<file path="config.mk">
export PLATFORM = ihp-sg13g2
export DESIGN_NAME = cache_l2_param
export DESIGN_NICKNAME = d
export VERILOG_FILES = /design/src/rtl/cache_l2_param.sv
export SDC_FILE = /design/constraint.sdc
export NUM_CORES = 2
export LEC_CHECK = 0
export BUFFER_PORTS_ARGS = -buffer_cell sg13g2_buf_1
export CAP_MARGIN = 10
export CORE_MARGIN = 20
export CORE_UTILIZATION = 50
export DETAILED_ROUTE_END_ITERATION = 12
export HOLD_SLACK_MARGIN = 0.05
export PLACE_DENSITY_LB_ADDON = 0.1
export SETUP_SLACK_MARGIN = 0.2
export SKIP_LAST_GASP = 1
export SLEW_MARGIN = 10
export SYNTH_ARGS = -nofsm -noshare
export SYNTH_HDL_FRONTEND = slang
export SYNTH_SLANG_ARGS = --single-unit
</file>
<file path="constraint.sdc">
create_clock -name clk -period 5.1 [get_ports clk]
set_clock_uncertainty 0.2 [all_clocks]
set_input_delay 0.765 -clock clk [delete_from_list [all_inputs] [get_ports clk]]
set_output_delay 0.765 -clock clk [all_outputs]
set_load 0.05 [all_outputs]
</file>
<file path="src/rtl/cache_l2_param.sv">
// cache_l2_param: direct-mapped, write-through L2 with read allocation and an L1 sub-block export.
// Defining CACHE_L2_PARAM_STATS_EN adds the hit_count/miss_count statistics outputs.
module cache_l2_param #(
    parameter int LINES    = 8,
    parameter int WORDS    = 8,
    parameter int L1_WORDS = 4
) (
    input  logic                   clk,
    input  logic                   rst,
    input  logic [31:0]            addr,
    input  logic                   renable,
    input  logic                   wenable,
    input  logic [31:0]            wdata,
    output logic [31:0]            rdata,
    output logic                   stall,
    output logic [32*L1_WORDS-1:0] l1block,
    output logic                   mem_renable,
    output logic                   mem_wenable,
    output logic [31:0]            mem_addr,
    output logic [31:0]            mem_wdata,
    input  logic [31:0]            mem_rdata,
    input  logic                   mem_ready
`ifdef CACHE_L2_PARAM_STATS_EN
    ,
    output logic [31:0]            hit_count,
    output logic [31:0]            miss_count
`endif
);

    localparam int WB  = $clog2(WORDS);
    localparam int OFF = WB + 2;
    localparam int IDX = $clog2(LINES);
    localparam int TAG = 32 - IDX - OFF;

    localparam logic [WB:0]   CNT_LAST = (WB + 1)'(WORDS - 1);
    localparam logic [WB-1:0] BLK_MASK = ~WB'(L1_WORDS - 1);

    typedef enum logic [1:0] {IDLE, FILL, WRITE} state_t;

    state_t           state_q, state_d;
    logic [WB:0]      cnt_q, cnt_d;
    logic [LINES-1:0] valid_q, valid_d;
    logic [IDX-1:0]   fill_idx_q, fill_idx_d;
    logic [TAG-1:0]   fill_tag_q, fill_tag_d;
    logic             mem_renable_q, mem_renable_d;
    logic             mem_wenable_q, mem_wenable_d;
    logic [31:0]      mem_addr_q, mem_addr_d;
    logic [31:0]      mem_wdata_q, mem_wdata_d;

    logic [31:0]    data_q [LINES][WORDS];
    logic [TAG-1:0] tag_q  [LINES];

    logic [TAG-1:0] a_tag;
    logic [IDX-1:0] a_idx;
    logic [WB-1:0]  a_word;
    logic [WB-1:0]  blk_base;
    logic           hit;
    logic           unused_addr_bits;

    logic           data_we;
    logic           tag_we;
    logic [IDX-1:0] data_idx;
    logic [WB-1:0]  data_word;
    logic [31:0]    data_wdata;

    assign a_tag            = addr[31:OFF+IDX];
    assign a_idx            = addr[OFF+IDX-1:OFF];
    assign a_word           = addr[OFF-1:2];
    assign blk_base         = a_word & BLK_MASK;
    assign unused_addr_bits = ^addr[1:0];

    assign hit   = valid_q[a_idx] && (tag_q[a_idx] == a_tag);
    assign rdata = data_q[a_idx][a_word];

    // Word 0 of the aligned sub-block lands in the most significant slot.
    always_comb begin
        l1block = '0;
        for (int unsigned i = 0; i < L1_WORDS; i++) begin
            l1block[32*(L1_WORDS-1-i) +: 32] = data_q[a_idx][blk_base + WB'(i)];
        end
    end

    always_comb begin
        stall = 1'b1;
        if (rst) begin
            stall = renable;
        end else begin
            case (state_q)
                IDLE:    stall = renable ? !hit : wenable;
                FILL:    stall = 1'b1;
                WRITE:   stall = !mem_ready;
                default: stall = 1'b1;
            endcase
        end
    end

    always_comb begin
        state_d       = state_q;
        cnt_d         = cnt_q;
        valid_d       = valid_q;
        fill_idx_d    = fill_idx_q;
        fill_tag_d    = fill_tag_q;
        mem_renable_d = mem_renable_q;
        mem_wenable_d = mem_wenable_q;
        mem_addr_d    = mem_addr_q;
        mem_wdata_d   = mem_wdata_q;
        data_we       = 1'b0;
        tag_we        = 1'b0;
        data_idx      = a_idx;
        data_word     = a_word;
        data_wdata    = wdata;
        case (state_q)
            IDLE: begin
                if (renable) begin
                    if (!hit) begin
                        valid_d[a_idx] = 1'b0;
                        fill_idx_d     = a_idx;
                        fill_tag_d     = a_tag;
                        cnt_d          = '0;
                        mem_renable_d  = 1'b1;
                        mem_addr_d     = {addr[31:OFF], {OFF{1'b0}}};
                        state_d        = FILL;
                    end
                end else if (wenable) begin
                    data_we       = hit;
                    mem_wenable_d = 1'b1;
                    mem_addr_d    = {addr[31:2], 2'b00};
                    mem_wdata_d   = wdata;
                    state_d       = WRITE;
                end
            end
            FILL: begin
                if (mem_ready) begin
                    data_we    = 1'b1;
                    data_idx   = fill_idx_q;
                    data_word  = cnt_q[WB-1:0];
                    data_wdata = mem_rdata;
                    if (cnt_q == CNT_LAST) begin
                        valid_d[fill_idx_q] = 1'b1;
                        tag_we              = 1'b1;
                        cnt_d               = '0;
                        mem_renable_d       = 1'b0;
                        mem_addr_d          = '0;
                        state_d             = IDLE;
                    end else begin
                        cnt_d      = cnt_q + 1'b1;
                        mem_addr_d = mem_addr_q + 32'd4;
                    end
                end
            end
            WRITE: begin
                if (mem_ready) begin
                    mem_wenable_d = 1'b0;
                    mem_addr_d    = '0;
                    mem_wdata_d   = '0;
                    state_d       = IDLE;
                end
            end
            default: state_d = IDLE;
        endcase
    end

    always_ff @(posedge clk) begin
        if (rst) begin
            state_q       <= IDLE;
            cnt_q         <= '0;
            valid_q       <= '0;
            fill_idx_q    <= '0;
            fill_tag_q    <= '0;
            mem_renable_q <= 1'b0;
            mem_wenable_q <= 1'b0;
            mem_addr_q    <= '0;
            mem_wdata_q   <= '0;
        end else begin
            state_q       <= state_d;
            cnt_q         <= cnt_d;
            valid_q       <= valid_d;
            fill_idx_q    <= fill_idx_d;
            fill_tag_q    <= fill_tag_d;
            mem_renable_q <= mem_renable_d;
            mem_wenable_q <= mem_wenable_d;
            mem_addr_q    <= mem_addr_d;
            mem_wdata_q   <= mem_wdata_d;
        end
    end

    // Storage arrays carry no reset; the valid bits alone qualify their contents.
    always_ff @(posedge clk) begin
        if (data_we) begin
            data_q[data_idx][data_word] <= data_wdata;
        end
        if (tag_we) begin
            tag_q[fill_idx_q] <= fill_tag_q;
        end
    end

    assign mem_renable = mem_renable_q;
    assign mem_wenable = mem_wenable_q;
    assign mem_addr    = mem_addr_q;
    assign mem_wdata   = mem_wdata_q;

`ifdef CACHE_L2_PARAM_STATS_EN
    logic [31:0] hit_count_q, hit_count_d;
    logic [31:0] miss_count_q, miss_count_d;

    always_comb begin
        hit_count_d  = hit_count_q;
        miss_count_d = miss_count_q;
        if (state_q == IDLE && renable) begin
            if (hit) begin
                hit_count_d = hit_count_q + 32'd1;
            end else begin
                miss_count_d = miss_count_q + 32'd1;
            end
        end
    end

    always_ff @(posedge clk) begin
        if (rst) begin
            hit_count_q  <= '0;
            miss_count_q <= '0;
        end else begin
            hit_count_q  <= hit_count_d;
            miss_count_q <= miss_count_d;
        end
    end

    assign hit_count  = hit_count_q;
    assign miss_count = miss_count_q;
`else
    // Statistics counters are not built in this configuration.
`endif

endmodule

</file>
# ---- Word-level counts from Yosys, hierarchy flattened
# Memory sizes are Yosys's and may differ from the RTL's.
# Index checks and enable logic that the tools add are counted.
dict set report totals {
  reg_bits 107
  latchBits 0
  ram_bits 2240
  rom_bits 0
  in_bits 101
  output_inout_bits 227
  memories 2
}
# name words width rd rd_ports_with_merged_regs wr line
set memory_table {}
lappend memory_table {data_q 8 256 1 0 1 50} ;# logic [31:0] data_q [LINES][WORDS];
lappend memory_table {tag_q 8 24 1 0 1 51} ;# logic [TAG-1:0] tag_q [LINES];
dict set report op_classes {
  add_sub_neg 5
  mul 0
  div_mod_pow 0
  magnitude_cmp 11
  n_eq_ne 13
  shift 0
  mux 79
  bitwise 10
  reduce_logical 16
}
# cell n
set op_table {}
lappend op_table {{32-bit 2-to-1 mux} 21}
lappend op_table {{32-bit binary-select mux with 3-bit select} 5}
lappend op_table {{256-bit 2-to-1 mux} 1}
lappend op_table {{32-bit demux with 3-bit select} 1}
lappend op_table {{32-bit one-hot mux with 3 select lines} 1}
lappend op_table {{32-bit one-hot mux with 2 select lines} 1}
lappend op_table {{32-bit by 3-bit adder with 32-bit output, second input constant} 1}
lappend op_table {{8-bit 2-to-1 mux} 4}
lappend op_table {{24-bit == test} 1}
lappend op_table {{4-bit >= comparator, second input constant} 6}
lappend op_table {{3-bit NOT with 4-bit output} 6}
lappend op_table {{1-bit 2-to-1 mux} 21}
lappend op_table {{4-bit 2-to-1 mux} 4}
lappend op_table {{8-bit one-hot mux with 2 select lines} 1}
lappend op_table {{5-bit AND reduction} 3}
lappend op_table {{2-bit inequality test, second input constant} 7}
lappend op_table {{2-bit 2-to-1 mux} 6}
lappend op_table {{3-bit 2-to-1 mux} 4}
lappend op_table {{8-bit AND} 1}
lappend op_table {{3-bit by 4-bit less-than comparator with 1-bit output, second input constant} 2}
lappend op_table {{8-bit NOT} 1}
lappend op_table {{8-bit OR} 1}
lappend op_table {{1-bit one-hot mux with 2 select lines} 4}
lappend op_table {{4-bit one-hot mux with 2 select lines} 1}
lappend op_table {{other kinds (20)} 30}

# ---- Longest topological paths before layout
dict set report logic_depth {
  depth_word 9
  mapped_depth 18
}

# ---- Worst setup path before layout
# OpenSTA, ideal clock, no wires.
dict set report synth_path {
  kind {input -> output}
  startpoint {in addr[6]}
  endpoint {out rdata[27]}
  arrival_time_ns 2.819
  slack_ns 1.316
  path_stages 13
  n_path_buf 10
  path_cell_list {buf_8 -> buf_16 -> buf_16 -> buf_8 -> buf_4 -> buf_4 -> buf_4 -> buf_4 -> buf_8 -> buf_2 -> a21oi_1 -> nor3_1 -> mux4_1}
}
dict set report synth_via {
  elab_chain_len 4
}
# element line
set synth_rtl {}
lappend synth_rtl {{start, declared} 10} ;# input logic [31:0] addr,
lappend synth_rtl {{memory read 8 x 256 bit} --}
lappend synth_rtl {{32-bit binary-select mux with 3-bit select} 73} ;# assign rdata = data_q[a_idx][a_word];
lappend synth_rtl {{32-bit 2-to-1 mux (not written as such) (2 in a row)} 73}
lappend synth_rtl {{end, declared} 14} ;# output logic [31:0] rdata,
# No other way between the ends. The select of a mux whose other input is x is not followed.

# ---- Worst setup path after layout
dict set report layout_path {
  startpoint {in addr[5]}
  endpoint {out rdata[28]}
}
# The elaborated chain is that of the path after synthesis.

==> impl_metrics.py <==
metrics = {
    "outcome": {
        "status": "finished, violations left",
        "violations": "fanout limit",
    },
    "routing": {
        "drt_pass1_iterations": 6,
        "via_per_inst": 6.46,
        "first_iter_violations": 4408,
        "route.detailed.drc": 0,
        "routed-via-count": 76700,
        "wl_metal2_microns": 268000,
        "wl_metal3_microns": 261000,
        "post_drt_wl_per_cell_microns": 46.5,
        "wl_metal4_microns": 22100,
        "ant_nets": 0,
        "finalWirelength_microns": 552000,
    },
    "sta": {
        "drv_fanout": 1,
        "slew_viol_final": 0,
        "rsz0062_at_grt": "false",
        "finalCriticalPeriod_ps": 4720,
        "tns_ps": 0,
        "tightest_slew_ps": 860,
        "fin_crit_sh_pct": 92.6,
        "setup_viol": 0,
        "hold_violations": 0,
        "relSlewSlack_pct": 65.7,
        "fmaxAchievable_mhz": 212,
    },
    "logic_synthesis": {
        "synthTopCellsByCount": "2687 x mux2_1, 2345 x dfrbpq_1, 669 x a22oi_1",
        "synth_ff_type": "dfrbpq_1",
        "synth_most_common_cell": "mux2_1",
        "syn_inst": 8411,
        "syn-cell-area_sq_um": 208000,
        "seq_area_frac_synth_pct": 55.4,
        "synth_top_area_cell": "dfrbpq_1",
        "ys_warn_count": 1,
        "synth_top_area_share_pct": 55.4,
        "synth_cell_types": 41,
        "ys_seq_elements": 2345,
        "syn_avg_cell_area_sq_um": 24.7,
        "synthTopCellsByArea": "dfrbpq_1 55%, mux2_1 23%, buf_16 4.4%, a22oi_1 3.5%, mux4_1 1.6%",
    },
    "placement": {
        "place.port_buffers": 323,
        "dpl_cell_area_sq_um": 224000,
        "dp_hpwl_microns": 418000,
        "gp_congestion": 0.524,
    },
    "clock_network": {
        "clk_pin_slew_ps": 20,
        "numCtsBuffers": 375,
        "clockBufferDepth": 4,
        "hold_buffers": 0,
        "cts.sinks": 2345,
        "clk_latency_ps": 470,
        "cts.htree.levels": 6,
        "cts_tree": "built",
        "cts_root_buf": "buf_16",
    },
    "grt": {
        "antenna_found_initial": 11,
        "grt_overflow": 0,
        "grt_pass1_vias": 79500,
        "grt_max_degree": 17,
        "grt_first_pass_wirelength_microns": 756000,
        "grt_use_total_pct": 14.6,
    },
    "floorplanning": {
        "fp.dieH_microns": 684,
        "taps": 0,
        "fp-row-count": 169,
        "initial_core_util_pct": 50.5,
        "io_pins": 328,
        "die_area_sq_um": 468000,
        "fp.coreArea_sq_um": 411000,
        "die_w_microns": 684,
    },
    "critical_path": {
        "crit_arrival_ps": 3760,
        "endpoint_kind": "output port",
        "critPathMaxStageDelay_ps": 380,
        "timing.rr.end": "data_q[6][141]",
        "r2r_setup_slack_ps": 1780,
        "cpMaxStageDelayCell": "or2_1",
        "cpMostUsedCell": "buf_1",
        "r2r-start": "state_q[1]",
        "cp_cell_sequence": "buf_1 > buf_2 > buf_2 > or2_1 > nor2_2 > buf_4 > buf_8 > buf_1 > buf_1 > a22oi_1 > nand3_1 > nand2_1 > a221oi_1 > mux4_1 > buf_8",
        "rr_worst_depth": 9,
        "worst-path-max-fanout": 8,
        "cp-start-kind": "input port",
        "critPathKind": "input port to output port",
        "required_ps": 4140,
    },
    "worst_hold_path": {
        "hold_start": "fill_tag_q[1]",
        "hold_path.class": "flip-flop to flip-flop",
        "min_to": "fill_tag_q[1]",
        "hold_depth": 2,
    },
    "pwr": {
        "peakVddDrop_uv": 6290,
        "cellLeakagePower_uw": 12.3,
        "power.density_nw_per_um2": 195,
    },
    "cells_and_area": {
        "fin_area_sq_um": 242000,
        "drive_gt1_share_pct": 9.08,
        "nFillCells": 20100,
        "fin_nets": 11900,
        "syn_to_final_growth_pct": 16.8,
    },
    "flow_run": {
        "cap_violations": 0,
    },
}
## cells by family after synthesis
logic type,synth area share [%]
DFF,55.4
and+or+nand+nor,4.12
AOI/OAI and AO/OA,6.56
other,0.00699
buffers and inverters,8.66
xor gates and xnor gates,0.175
muxes,25.1
## routing by layer
metal | up-vias | track usage, % | share of wire [%]
Metal5 | - | 0.0769 | 0.21
Metal4 | 44 | 0.798 | 4.0
Metal3 | 2019 | 25.2 | 47
Metal2 | 37600 | 33.0 | 49
Metal1 | 37100 | - | -
## cell usage in the layout, fill, tap and decap left out, types with 98 or more instances in the layout
master | synthesis | final
a21oi_1 | 290 | 290
a221oi_1 | 159 | 159
a22oi_1 | 669 | 669
and2_1 | 98 | 98
buf_1 | 408 | 1139
buf_16 | 203 | 402
buf_2 | 251 | 257
buf_4 | 54 | 124
buf_8 | 108 | 210
dfrbpq_1 | 2345 | 2345
mux2_1 | 2687 | 2687
nand2_1 | 131 | 131
nor2_1 | 161 | 161
o21ai_1 | 117 | 117
or2_1 | 111 | 111
tiehi | 1 | 2345
## area by class of cell
cell class              instances  area [sq um]  share of cell area (%)
flip-flops and latches       2345        115000                    47.4
multi-input cells            5006         74700                    30.8
clock buffers                 402         18200                    7.52
repair buffers               1730         17400                    7.16
tie cells                    2347         17000                    7.03
inverters                      34           198                  0.0816
diodes                          6          32.7                  0.0135
clock inverters                 1          5.44                 0.00225
## sequential cells by signal, indices dropped and copies added, names as in the netlist
signal and flops:
cnt_q 4, mem_wdata 32, fill_idx_q 3, tag_q 192, mem_renable 1, state_q 2
valid_q 8, mem_wenable 1, fill_tag_q 24, mem_addr 30, data_q 2048
## how the worst max path moves through the flow
stage	start	endpoint	slack, ps	depth (start not counted)
floorplan	addr[6]	rdata[27]	1320	13
global placement	addr[5]	rdata[9]	290	14
detailed placement	addr[6]	data_q[2][197]	190	18
CTS	addr[5]	rdata[21]	270	15
global route	addr[5]	rdata[28]	200	15
finish	addr[5]	rdata[28]	380	15
## metrics by stage
step / total power (uW) / util, % / setup WS (ps) / hold WS, ps / std cells
6_report: 47300 / 59.0 / 379 / 96.1 / 11900
5_1_grt: 48200 / 59.0 / 204 / 108 / 11900
4_1_cts: 47100 / 58.9 / 275 / 98.8 / 11900
3_5_place_dp: 30000 / 54.5 / 189 / 92.2 / 11500
3_3_place_gp: 29900 / 54.5 / 285 / 89.6 / 11500
2_1_floorplan: 28900 / - / 1320 / 96.8 / 10800
## power breakdown
| part | internal, uW | switching (uW) |
|---|---|---|
| clock network | 11500 | 5910 |
| logic | 1250 | 1980 |
| registers | 26300 | 369 |
## critical path: cells and delay by family
kind            cells  cell delay (ps)
compound gates      2              450
buf+inv             8             1480
simple gates        4              750
mux                 1              280
## what timing repair did
item,4_1_cts,5_1_grt
endpoints found under the hold margin,0,0
gates resized for setup,0,1
endpoints found under the setup margin,0,2
setup buffers,0,2
Note: power is estimated with default switching activity, not from simulation.
